<file path="src/rtl/flash_ctrl.sv">
// flash_ctrl: single-beat request/response initiator for a parallel flash device.
// Writes become a WR_CYCLES-long cs_n/we_n pulse; reads assert cs_n/oe_n and wait
// for a qualified ready, with a TIMEOUT-cycle error path.
// Optional feature macro: FLASH_CTRL_WRITE_VERIFY_EN -- every write is followed by a
// readback of the same address; the response carries the readback and flags a mismatch.
//
// Handshakes: a request transfers on a rising edge where req_valid && req_ready; a
// response transfers on a rising edge where rsp_valid && rsp_ready. rsp_valid and its
// payload stay stable until that transfer, and req_ready is high only in IDLE.
module flash_ctrl #(
  parameter int ADDR_W    = 24,
  parameter int DATA_W    = 32,
  parameter int WR_CYCLES = 1,
  parameter int TIMEOUT   = 15
) (
  input  logic              clk,
  input  logic              rst_n,
  input  logic              req_valid,
  output logic              req_ready,
  input  logic              req_we,
  input  logic [ADDR_W-1:0] req_addr,
  input  logic [DATA_W-1:0] req_wdata,
  output logic              rsp_valid,
  input  logic              rsp_ready,
  output logic [DATA_W-1:0] rsp_rdata,
  output logic              rsp_err,
  output logic              cs_n,
  output logic              we_n,
  output logic              oe_n,
  output logic [ADDR_W-1:0] addr,
  output logic [DATA_W-1:0] wdata,
  input  logic [DATA_W-1:0] rdata,
  input  logic              ready
);

  localparam int WC_W = (WR_CYCLES > 1) ? $clog2(WR_CYCLES) : 1;
  localparam int TW   = $clog2(TIMEOUT);

  typedef enum logic [2:0] {
    S_IDLE,
    S_WRITE,
    S_READ,
`ifdef FLASH_CTRL_WRITE_VERIFY_EN
    S_VGAP,
`endif
    S_RESP
  } state_t;

  // state_q is the FSM state, visible hierarchically for checkers
  state_t state_q, state_d;

  logic [WC_W-1:0]   wr_cnt_q, wr_cnt_d;
  logic [TW-1:0]     wait_cnt_q, wait_cnt_d;
  logic              cs_n_d, we_n_d, oe_n_d, rsp_valid_d, rsp_err_d;
  logic [ADDR_W-1:0] addr_d;
  logic [DATA_W-1:0] wdata_d, rsp_rdata_d;

  logic accept, wr_done, rd_hit, rd_to;

  assign req_ready = (state_q == S_IDLE);
  assign accept    = req_valid && req_ready;
  assign wr_done   = (state_q == S_WRITE) && (wr_cnt_q == WC_W'(WR_CYCLES - 1));
  // wait_cnt==0 is the first READ cycle: a ready seen then belongs to an earlier access
  assign rd_hit    = (state_q == S_READ) && (wait_cnt_q != '0) && ready;
  assign rd_to     = (state_q == S_READ) && !rd_hit && (wait_cnt_q == TW'(TIMEOUT - 1));

`ifdef FLASH_CTRL_WRITE_VERIFY_EN
  // Marks that the current READ is the readback of a write
  logic verify_q;
  always_ff @(posedge clk or negedge rst_n) begin
    if (!rst_n)                           verify_q <= 1'b0;
    else if (accept)                      verify_q <= 1'b0;
    else if (state_q == S_VGAP)           verify_q <= 1'b1;
  end
`endif

  // State register
  always_ff @(posedge clk or negedge rst_n) begin
    if (!rst_n) state_q <= S_IDLE;
    else        state_q <= state_d;
  end

  // Next-state logic
  always_comb begin
    state_d = state_q;
    case (state_q)
      S_IDLE:  if (accept) state_d = req_we ? S_WRITE : S_READ;
`ifdef FLASH_CTRL_WRITE_VERIFY_EN
      S_WRITE: if (wr_done) state_d = S_VGAP;
      S_VGAP:  state_d = S_READ;
`else
      S_WRITE: if (wr_done) state_d = S_RESP;
`endif
      S_READ:  if (rd_hit || rd_to) state_d = S_RESP;
      S_RESP:  if (rsp_ready) state_d = S_IDLE;
      default: state_d = S_IDLE;
    endcase
  end

  // Next values of the registered flash-side and response outputs
  always_comb begin
    cs_n_d      = cs_n;
    we_n_d      = we_n;
    oe_n_d      = oe_n;
    addr_d      = addr;
    wdata_d     = wdata;
    rsp_valid_d = rsp_valid;
    rsp_rdata_d = rsp_rdata;
    rsp_err_d   = rsp_err;
    wr_cnt_d    = wr_cnt_q;
    wait_cnt_d  = wait_cnt_q;
    case (state_q)
      S_IDLE: begin
        if (accept) begin
          addr_d  = req_addr;
          wdata_d = req_wdata;
          cs_n_d  = 1'b0;
          if (req_we) begin
            we_n_d   = 1'b0;
            wr_cnt_d = '0;
          end else begin
            oe_n_d     = 1'b0;
            wait_cnt_d = '0;
          end
        end
      end
      S_WRITE: begin
        if (wr_done) begin
          cs_n_d = 1'b1;
          we_n_d = 1'b1;
`ifndef FLASH_CTRL_WRITE_VERIFY_EN
          rsp_valid_d = 1'b1;
          rsp_err_d   = 1'b0;
          rsp_rdata_d = '0;
`endif
        end else begin
          wr_cnt_d = wr_cnt_q + 1'b1;
        end
      end
`ifdef FLASH_CTRL_WRITE_VERIFY_EN
      // One idle strobe cycle between the write pulse and the readback
      S_VGAP: begin
        cs_n_d     = 1'b0;
        oe_n_d     = 1'b0;
        wait_cnt_d = '0;
      end
`endif
      S_READ: begin
        if (wait_cnt_q != TW'(TIMEOUT - 1)) wait_cnt_d = wait_cnt_q + 1'b1;
        if (rd_hit) begin
          rsp_rdata_d = rdata;
`ifdef FLASH_CTRL_WRITE_VERIFY_EN
          rsp_err_d   = verify_q && (rdata != wdata);
`else
          rsp_err_d   = 1'b0;
`endif
          rsp_valid_d = 1'b1;
          cs_n_d      = 1'b1;
          oe_n_d      = 1'b1;
        end else if (rd_to) begin
          rsp_rdata_d = '0;
          rsp_err_d   = 1'b1;
          rsp_valid_d = 1'b1;
          cs_n_d      = 1'b1;
          oe_n_d      = 1'b1;
        end
      end
      S_RESP: begin
        if (rsp_ready) rsp_valid_d = 1'b0;
      end
      default: ;
    endcase
  end

  // Output and counter registers
  always_ff @(posedge clk or negedge rst_n) begin
    if (!rst_n) begin
      cs_n       <= 1'b1;
      we_n       <= 1'b1;
      oe_n       <= 1'b1;
      addr       <= '0;
      wdata      <= '0;
      rsp_valid  <= 1'b0;
      rsp_rdata  <= '0;
      rsp_err    <= 1'b0;
      wr_cnt_q   <= '0;
      wait_cnt_q <= '0;
    end else begin
      cs_n       <= cs_n_d;
      we_n       <= we_n_d;
      oe_n       <= oe_n_d;
      addr       <= addr_d;
      wdata      <= wdata_d;
      rsp_valid  <= rsp_valid_d;
      rsp_rdata  <= rsp_rdata_d;
      rsp_err    <= rsp_err_d;
      wr_cnt_q   <= wr_cnt_d;
      wait_cnt_q <= wait_cnt_d;
    end
  end

endmodule

</file>
<file path="config.mk">
export PLATFORM = asap7
export DESIGN_NAME = flash_ctrl
export DESIGN_NICKNAME = d
export VERILOG_FILES = /design/src/rtl/flash_ctrl.sv
export SDC_FILE = /design/constraint.sdc
export NUM_CORES = 1
export LEC_CHECK = 0
export ABC_CLOCK_PERIOD_IN_PS = 235
export BUFFER_PORTS_ARGS = -buffer_cell BUFx2_ASAP7_75t_R
export CAP_MARGIN = 10
export CORE_UTILIZATION = 51
export CORNER = BC
export CTS_CLUSTER_DIAMETER = 25
export DETAILED_ROUTE_END_ITERATION = 8
export HOLD_SLACK_MARGIN = 15.0
export PLACE_DENSITY = 0.82
export SETUP_SLACK_MARGIN = 20.0
export SLEW_MARGIN = 25
export SYNTH_ARGS = -nofsm -noshare
export SYNTH_HDL_FRONTEND = slang
export SYNTH_SLANG_ARGS = --single-unit
</file>
<file path="constraint.sdc">
# times in ps, capacitances in fF
create_clock -name clk -period 235 [get_ports clk]
set_input_delay 47 -clock clk [delete_from_list [all_inputs] [get_ports clk]]
set_output_delay 47 -clock clk [all_outputs]
set_load 2 [all_outputs]
</file>
After elaboration in Yosys (flattened, before gate mapping)
Cells that the tools add are included.
Cells by class
  $add $sub $neg: 2
  multipliers: 0
  divide/modulo/power cells: 0
  order comparisons: 0
  equality and inequality tests: 14
  shifts and indexed selects: 0
  muxes and demuxes: 32
  bitwise logic cells: 1
  reduce and logical (&&, ||, !) cells: 24
Operator list (number)
  $mux W32: 3
  $pmux W32 S2: 1
  $reduce_and A4 Y1: 7
  $mux W1: 12
  $mux W3: 4
  $mux W4: 3
  $pmux W3 S4: 1
  $ne A2 B1 Y1 const B: 4
  $ne A2 B2 Y1 const B: 4
  $pmux W1 S2: 4
  $pmux W4 S2: 1
  $eq A3 B2 Y1 const B: 2
  $logic_and A1 B1 Y1: 6
  $pmux W1 S3: 2
  $reduce_bool A2 Y1: 3
  $reduce_bool A3 Y1: 2
  $add A4 B1 Y4 const B: 1
  $eq A4 B4 Y1 const B: 1
  $ne A4 B4 Y1 const B: 1
  $reduce_bool A4 Y1: 1
  $eq A3 B1 Y1 const B: 1
  $logic_not A3 Y1: 1
  $ne A3 B3 Y1 const B: 1
  $reduce_and A3 Y1: 1
  6 further kinds: 6
Storage, ports and cells
  flip-flop bits (word level): 101
  bits in latches: 0
  memory bits (writable): 0
  ROM bits: 0
  input bits: 94
  output and inout port bits: 94
  word-level logic and storage cells: 84
  memories kept: 0

Depth between registers and ports, before layout
Gate-level depths: netlist (run 1).
  depth in word-level cells: 9
  mapped depth: 6

Least setup slack after synthesis (run 1)
Ideal clock, no wire load.
  path type: reg-to-reg
  from: reg wait_cnt_q[0]
  to: reg rsp_rdata[10]
  setup time: 14.8 ps
  data arrival time: 164.4 ps
  data required time: 220.2 ps
  path slack: 55.7 ps
  stages on the path, launching flop included: 6
  path buffers: 1
  clock period less this slack: 179.3 ps
  cells stage by stage: DFFASRHQNx1 AND4x1 OR2x6 AO21x2 BUFx6f AO32x2
On the way
  word-level cells in the longest chain between the ends: 8
  elaborated cells on any way between the ends: 11
Ends and longest elaborated chain
  start: declaration: RTL line 53  | logic [TW-1:0] wait_cnt_q, wait_cnt_d;
  start signal: assignment: RTL line 198  | wait_cnt_q <= wait_cnt_d;
  $reduce_bool A4 Y1: RTL line 64  | assign rd_hit = (state_q == S_READ) && (wait_cnt_q != '0) && ready;
  $logic_and A1 B1 Y1 (2 in series): RTL line 64
  $logic_not A1 Y1: RTL line 65  | assign rd_to = (state_q == S_READ) && !rd_hit && (wait_cnt_q == TW'(TIMEOUT - 1));
  $logic_and A1 B1 Y1 (2 in series): RTL line 65
  $ne A3 B3 Y1 (no source line)
  $reduce_and A3 Y1 (no source line)
  end signal: assignment: RTL line 195  | rsp_rdata <= rsp_rdata_d;
  end: declaration: RTL line 25  | output logic [DATA_W-1:0] rsp_rdata,
Parallel ways exist; a longest one is shown, timed or not.
A chain may end at the register's enable or synchronous reset.

Worst setup path after layout (run 1)
  from: reg wait_cnt_q[0]
  to: reg rsp_rdata[2]
The elaborated chain is that of the path after synthesis.

==> flow_metrics.tcl, run 1 <==
set metrics [dict create \
    status "completed" \
    clock_power_share_pct 13.5 \
    core.rowCount 41 \
    port-buffer-count 187 \
    grtUsageTotal_pct 11.1 \
    avgSynthCellArea_um2 0.152 \
    vias 5401 \
    net-switching-power_w 0.00108 \
    highest_attainable_clock_frequency_mhz 4710 \
    rr_worst_depth 4 \
    wl_um 1580 \
    power.share.sequential_pct 38.8 \
    die_w_um 13.3 \
    routedLengthm2_um 535 \
    commonest_non_fill_non_tap_cells_in_the_layout "BUFx2_ASAP7_75t_R, INVx1_ASAP7_75t_R, DFFASRHQNx1_ASAP7_75t_R, TIEHIx1_ASAP7_75t_R, AO21x1_ASAP7_75t_R" \
    final_core_util_pct 74.5 \
    tritoncts "built" \
    drt_iter0_markers 180 \
    hold_start "req_wdata[23]" \
    crit_chain "AND4x1 > OR2x6 > AO21x2 > AO32x2" \
    share_of_the_cycle_needed_by_the_critical_path_after_routing_pct 90.4 \
    boundaryPins 188 \
    peakVddDrop_mv 21.0 \
    drt-pass1-iter-count 3 \
    layout-drive-gt1-share_pct 43.5 \
    worstSkewPairLatency_ps 48 \
    cts_num_sinks 100 \
    post_cts_repair_resize_count 0 \
    min-delay-path-class "primary input to flop" \
    m4_wirelength_um 193 \
    min_period_ps 212 \
    maxSlewViolCount 0 \
    grt_setup_unrepaired "no" \
    fp.coreArea_um2 124 \
    critical_path.max_fanout 34 \
    worst_ep_arrival_time_ps 247 \
    clk_pin_slew_worst_paths_ps 22 \
    htreeDepth 3 \
    overflow_left_after_global_routing 0 \
    clock_skew_ps 3.48 \
    cellPowerDensity_mw_per_mm2 31500 \
    ys_seq_elements 100 \
    die_span_in_y_um 13.3 \
    instances_no_fill 888 \
    routed_len_inst_um 1.78 \
    total_leakage_power_nw 40.7 \
    setup-tns-final_ps 0 \
    cts_made_buffers 9 \
    number_of_routed_nets_with_antenna_violations 0 \
    total_of_warnings_raised_by_yosys 1 \
    max_buffers_root_to_sink 2 \
    layout-area-overhead-vs-synth_pct 43.1 \
    r2r_start "wait_cnt_q[0]" \
    finalHoldViolCount 0 \
    placement.cell_area_um2 84.0 \
    detailed_place_hpwl_um 1080 \
    m3WireLength_um 754 \
    synthDistinctLibCells 33 \
    start_util_pct 52.0 \
    max_stage_delay_ps 59 \
    worst-slew-pin-transition_ps 92.4 \
    postLayoutCellArea_um2 92.6 \
    cellInternalPower_w 0.00183 \
    mappedNetlistArea_um2 64.7 \
    crit_path_start "wait_cnt_q[0]" \
    final_common_cell "BUFx2_ASAP7_75t_R" \
    holdPathStages 3 \
    place.gp.congestion 0.546 \
    seq_area_frac_synth_pct 58.6 \
    highest_layer "M5" \
    numPlacedInstances 780 \
    pin_count_of_the_biggest_net_entering_global_routing 57 \
    detail_route.vias_per_cell 6.08 \
    maxCapViolations 0 \
    critical_path.endpoint_type "flop" \
    first_pass_grt_wire_length_um 2560 \
    critical-path-slowest-cell "DFFASRHQNx1_ASAP7_75t_R" \
    ctsRootBufferMaster "BUFx4_ASAP7_75t_R" \
    antenna-diode-count 0 \
    pwr-share-comb_pct 47.7 \
    dieArea_um2 176 \
    crit_path_start_kind "flop" \
    layout.nets 895 \
    netSwitchingFraction_pct 37.2 \
    report.final.setup_viol 0 \
    grt_pass1_vias 5314 \
    required_ps 269 \
    post_synth_inst_count 427 \
    remaining_design_rule_violation_count 0 \
    critPathKind "flop to flop" \
    nFillCells 578 \
    slew_headroom_pct 71.1 \
]
synth_stat cells:
| library cell | n | share of area (%) |
|---|---|---|
| AND2x2_ASAP7_75t_R | 3 | 0.41 |
| AOI21x1_ASAP7_75t_R | 5 | 0.90 |
| BUFx2_ASAP7_75t_R | 16 | 1.8 |
| AO21x1_ASAP7_75t_R | 61 | 8.2 |
| OAI21x1_ASAP7_75t_R | 4 | 0.72 |
| BUFx3_ASAP7_75t_R | 5 | 0.68 |
| DFFASRHQNx1_ASAP7_75t_R | 100 | 59 |
| NOR2x1_ASAP7_75t_R | 60 | 8.1 |
| AOI22x1_ASAP7_75t_R | 1 | 0.23 |
| AO221x1_ASAP7_75t_R | 1 | 0.23 |
| INVx2_ASAP7_75t_R | 1 | 0.090 |
| OA211x2_ASAP7_75t_R | 2 | 0.36 |
| OA21x2_ASAP7_75t_R | 1 | 0.16 |
| NAND2x2_ASAP7_75t_R | 1 | 0.23 |
| AND4x1_ASAP7_75t_R | 1 | 0.16 |
| AND5x1_ASAP7_75t_R | 1 | 0.18 |
| OAI22x1_ASAP7_75t_R | 1 | 0.23 |
| NAND2x1_ASAP7_75t_R | 5 | 0.68 |
| OR2x2_ASAP7_75t_R | 1 | 0.14 |
| AO32x1_ASAP7_75t_R | 5 | 0.90 |
| AO211x2_ASAP7_75t_R | 1 | 0.36 |
| OR3x1_ASAP7_75t_R | 2 | 0.27 |
| OA31x2_ASAP7_75t_R | 1 | 0.34 |
| AO22x1_ASAP7_75t_R | 1 | 0.20 |
| AO21x2_ASAP7_75t_R | 1 | 0.16 |
| AO31x2_ASAP7_75t_R | 2 | 0.72 |
| OR4x2_ASAP7_75t_R | 1 | 0.18 |
| AND3x1_ASAP7_75t_R | 5 | 0.68 |
| AO32x2_ASAP7_75t_R | 29 | 5.9 |
| INVx1_ASAP7_75t_R | 103 | 7.0 |
| BUFx6f_ASAP7_75t_R | 4 | 0.90 |
| TIEHIx1_ASAP7_75t_R | 1 | 0.068 |
| OR2x6_ASAP7_75t_R | 1 | 0.27 |
state kept, by name (all words and copies together) (netlist names):
| name | cells |
|---|---|
| cs_n | 1 |
| addr | 24 |
| we_n | 1 |
| rsp_valid | 1 |
| wr_cnt_q | 1 |
| wait_cnt_q | 4 |
| rsp_err | 1 |
| rsp_rdata | 32 |
| oe_n | 1 |
| state_q | 2 |
| wdata | 32 |
critical path: cells and delay by family (launching register included):
family             cells  cell delay [ps]
AOI/OAI and AO/OA      2               74
DFF                    1               59
and+or+nand+nor        2               55
cell type report:
| cell class | count | area [um^2] | share of cell area (%) |
|---|---|---|---|
| sequential | 100 | 37.9 | 40.9 |
| tap | 82 | 2.39 | 2.58 |
| tie | 100 | 4.37 | 4.72 |
| clock buffer | 14 | 1.71 | 1.84 |
| timing repair buffer | 289 | 21.5 | 23.2 |
| multi-input combinational | 197 | 20.0 | 21.6 |
| inverter | 104 | 4.56 | 4.93 |
| clock inverter | 2 | 0.175 | 0.189 |
metrics by stage:
stage / worst slack (ps) / hold WS, ps / total power [W]
after floorplan: 55.7 / 21.2 / 0.00210
after global routing: 21.5 / 16.9 / 0.00302
after global placement: 37.4 / 38.3 / 0.00247
after detailed placement: 33.8 / 38.8 / 0.00249
final: 22.7 / 19.9 / 0.00291
after CTS: 29.8 / 19.0 / 0.00291
cells by family (layout without fill, tap and decap cells):
family / after synthesis / in the layout / synth area share [%]
buffers and inverters: 129 / 409 / 10.4
AO/OA/AOI/OAI: 116 / 116 / 19.6
flip-flops: 100 / 100 / 58.6
AND/OR/NAND/NOR: 81 / 81 / 11.3
other: 1 / 100 / 0.0676
power by group through the flow:
stage | registers (W) | logic, W | clock network (W)
6_report | 0.00113 | 0.00139 | 0.000393
5_1_grt | 0.00115 | 0.00145 | 0.000417
4_1_cts | 0.00113 | 0.00138 | 0.000397
3_5_place_dp | 0.00115 | 0.00133 | 0
3_3_place_gp | 0.00115 | 0.00132 | 0
2_1_floorplan | 0.00113 | 0.000964 | 0
repair_timing:
action	in CTS	in global routing
hold buffers	91	0
endpoints found under the hold margin	109	0
setup buffers	1	0
endpoints found under the setup margin	1	0
layer usage:
metal  track usage [%]  vias up
M3                21.7      477
M1                   -     2011
M7                   0        -
M5                4.87        0
M6                   0        0
M2                24.7     2806
M4                3.87      107
final timing paths:
path,end,slack [ps]
min in group asynchronous,rsp_rdata[26],23
hold reg to reg,oe_n,38
hold / removal,wdata[23],20
setup reg to reg,rsp_rdata[2],23
max in group asynchronous,addr[11],133
setup / recovery,rsp_rdata[2],23
Note: power is estimated with default switching activity, not from simulation.
==> run 2, diff against run 1 <==
- ABC_CLOCK_PERIOD_IN_PS: 235 -> 250
- CORE_UTILIZATION: 51 -> 55
- PLACE_DENSITY: 0.82 -> 0.87
- clock period: 235 -> 250 ps (I/O delays scaled with it)
==> run 2 against run 1 <==
  * Sequential power down 5%
  * Register-to-register slack improved by 14 ps
  * Design area down 0.72%
  * Sequential share of layout area up 0.30 points
  * Critical endpoint is now req_ready
  * Highest routed layer unchanged
  * Total power decreased by 7.3%
  * Global-route usage rose by 0.74 points
  * Core utilization rose by 6.4 points
  * Largest power group unchanged
==> flow_metrics.tcl, run 2 (synthesis gave the netlist of run 1 again) <==
set metrics [dict create \
    ctsRootBufferMaster "BUFx4_ASAP7_75t_R" \
    rr_worst_depth 4 \
    worst_hold_slack_ps 17.3 \
    layout-area-overhead-vs-synth_pct 42.1 \
    setup-tns-final_ps 0 \
    clock_skew_ps 3.32 \
    final_common_cell "BUFx2_ASAP7_75t_R" \
    die_span_in_y_um 12.8 \
    m4_wirelength_um 252 \
    place.gp.congestion 0.586 \
    total_leakage_power_nw 40.1 \
    routed_len_inst_um 1.82 \
    critical_path_buf_inv_count 2 \
    finalHoldViolCount 0 \
    maxSlewViolCount 0 \
    fp.coreArea_um2 114 \
    multiInputGateArea_um2 20.0 \
    max_buffers_root_to_sink 2 \
    critPathTopFamily "flip-flops" \
    nFillCells 449 \
    number_of_hold_buffers_added_after_cts 89 \
    totalPowerFinal_w 0.00270 \
    layout-drive-gt1-share_pct 43.3 \
    critical_path.max_fanout 10 \
    remaining_design_rule_violation_count 0 \
    grt_pass1_vias 5309 \
    tritoncts "built" \
    port-buffer-count 187 \
    pin_count_of_the_biggest_net_entering_global_routing 35 \
    worstSkewPairLatency_ps 48 \
    cts_num_sinks 100 \
    wl_um 1600 \
    worst_ep_arrival_time_ps 169 \
    clk_pin_slew_worst_paths_ps 22 \
    boundaryPins 188 \
    netSwitchingFraction_pct 38.4 \
    post_cts_repair_resize_count 0 \
    m3WireLength_um 801 \
    grtUsageTotal_pct 11.8 \
    report.final.setup_viol 0 \
    routedLengthm2_um 452 \
    critical_path.endpoint_type "output port" \
    min-delay-path-class "primary input to async pin" \
    dieArea_um2 165 \
    layout_top_registers "rsp_rdata (32), wdata (32), addr (24)" \
    start_util_pct 56.9 \
    overflow_left_after_global_routing 0 \
    clock_power_share_pct 12.2 \
    status "completed" \
    timing.rr.end "rsp_rdata[0]" \
    number_of_routed_nets_with_antenna_violations 0 \
    cellPowerDensity_mw_per_mm2 29400 \
    seq_area_um2 37.9 \
    grt_setup_unrepaired "no" \
    postCtsSetupRepairBufs 0 \
    final_core_util_pct 80.8 \
    crit_chain "BUFx3 > AND2x2 > BUFx2" \
    maxCapViolations 0 \
    cellInternalPower_w 0.00166 \
    crit_path_start_kind "flop" \
    required_ps 200 \
    drt_iter0_markers 189 \
    share_of_the_cycle_needed_by_the_critical_path_after_routing_pct 87.6 \
    critical-path-slowest-cell "DFFASRHQNx1_ASAP7_75t_R" \
    slew_headroom_pct 66.0 \
    cts_made_buffers 9 \
    worst-slew-pin-transition_ps 109 \
    layout.nets 893 \
    antenna-diode-count 0 \
    first_pass_grt_wire_length_um 2550 \
    core.rowCount 39 \
    htreeDepth 3 \
    highest_attainable_clock_frequency_mhz 4570 \
    detailed_place_hpwl_um 1120 \
    die_w_um 12.8 \
    drt-pass1-iter-count 4 \
    critPathKind "flop to output port" \
    power.share.sequential_pct 39.7 \
    peakVddDrop_mv 15.9 \
    net-switching-power_w 0.00104 \
    worst-r2r-setup-slack_ps 36 \
    pwr-share-comb_pct 48.1 \
    r2r_start "wait_cnt_q[1]" \
    min_period_ps 219 \
    commonest_non_fill_non_tap_cells_in_the_layout "BUFx2_ASAP7_75t_R, INVx1_ASAP7_75t_R, DFFASRHQNx1_ASAP7_75t_R, TIEHIx1_ASAP7_75t_R, AO21x1_ASAP7_75t_R" \
    vias 5531 \
    detail_route.vias_per_cell 6.28 \
    max_stage_delay_ps 58 \
]
## run 2: cell count changes in the layout (fill, tap and decap cells not counted), sizes merged
cell  previous run  this run
INV            106       109
BUF            303       297
## run 2: how the worst max path moves through the flow
stage                             start       endpoint  cells after the start
after global placement    wait_cnt_q[1]  rsp_rdata[11]                      4
final                        state_q[0]      req_ready                      3
after floorplan           wait_cnt_q[0]  rsp_rdata[10]                      5
after global routing         state_q[0]      req_ready                      3
after CTS                    state_q[0]      req_ready                      3
after detailed placement  wait_cnt_q[1]  rsp_rdata[11]                      4
## run 2: worst reg2reg max path: stages, from the launching register on
cell	delay (ps)
DFFASRHQNx1_ASAP7_75t_R	64
AND4x1_ASAP7_75t_R	33
OR2x6_ASAP7_75t_R	22
AO21x2_ASAP7_75t_R	44
AO32x2_ASAP7_75t_R	38
## run 2: final cells by class
| type | count | share of cell area, % |
|---|---|---|
| tie cells | 100 | 4.76 |
| flip-flops and latches | 100 | 41.2 |
| clock inverters | 5 | 0.476 |
| multi-input cells | 197 | 21.8 |
| well taps | 78 | 2.47 |
| repair buffers | 287 | 23.1 |
| inverters | 104 | 4.96 |
| clock buffers | 10 | 1.25 |
## run 2: stage by stage
step | instance area (um^2) | setup WS (ps) | cells
6_report | 91.9 | 31.1 | 881
2_1_floorplan | 69.0 | 70.7 | 526
5_1_grt | 91.9 | 25.2 | 881
3_3_place_gp | 83.8 | 48.0 | 777
4_1_cts | 91.9 | 30.2 | 881
3_5_place_dp | 83.8 | 44.9 | 777
## run 2: routing by layer
layer  GRT usage [%]  up-vias  share of wire, %
M7                 0        -                 0
M6                 0        0                 0
M5              4.69        0               6.0
M4              4.64      113                16
M3              25.0      525                50
M2              24.0     2887                28
M1                 -     2006                 -
## run 2: power groups by stage
stage          Clock [W]  Sequential (W)  Combinational [W]
2_1_floorplan          0         0.00106           0.000906
3_3_place_gp           0         0.00108            0.00123
3_5_place_dp           0         0.00109            0.00125
4_1_cts         0.000332         0.00107            0.00129
5_1_grt         0.000350         0.00109            0.00135
6_report        0.000330         0.00107            0.00130
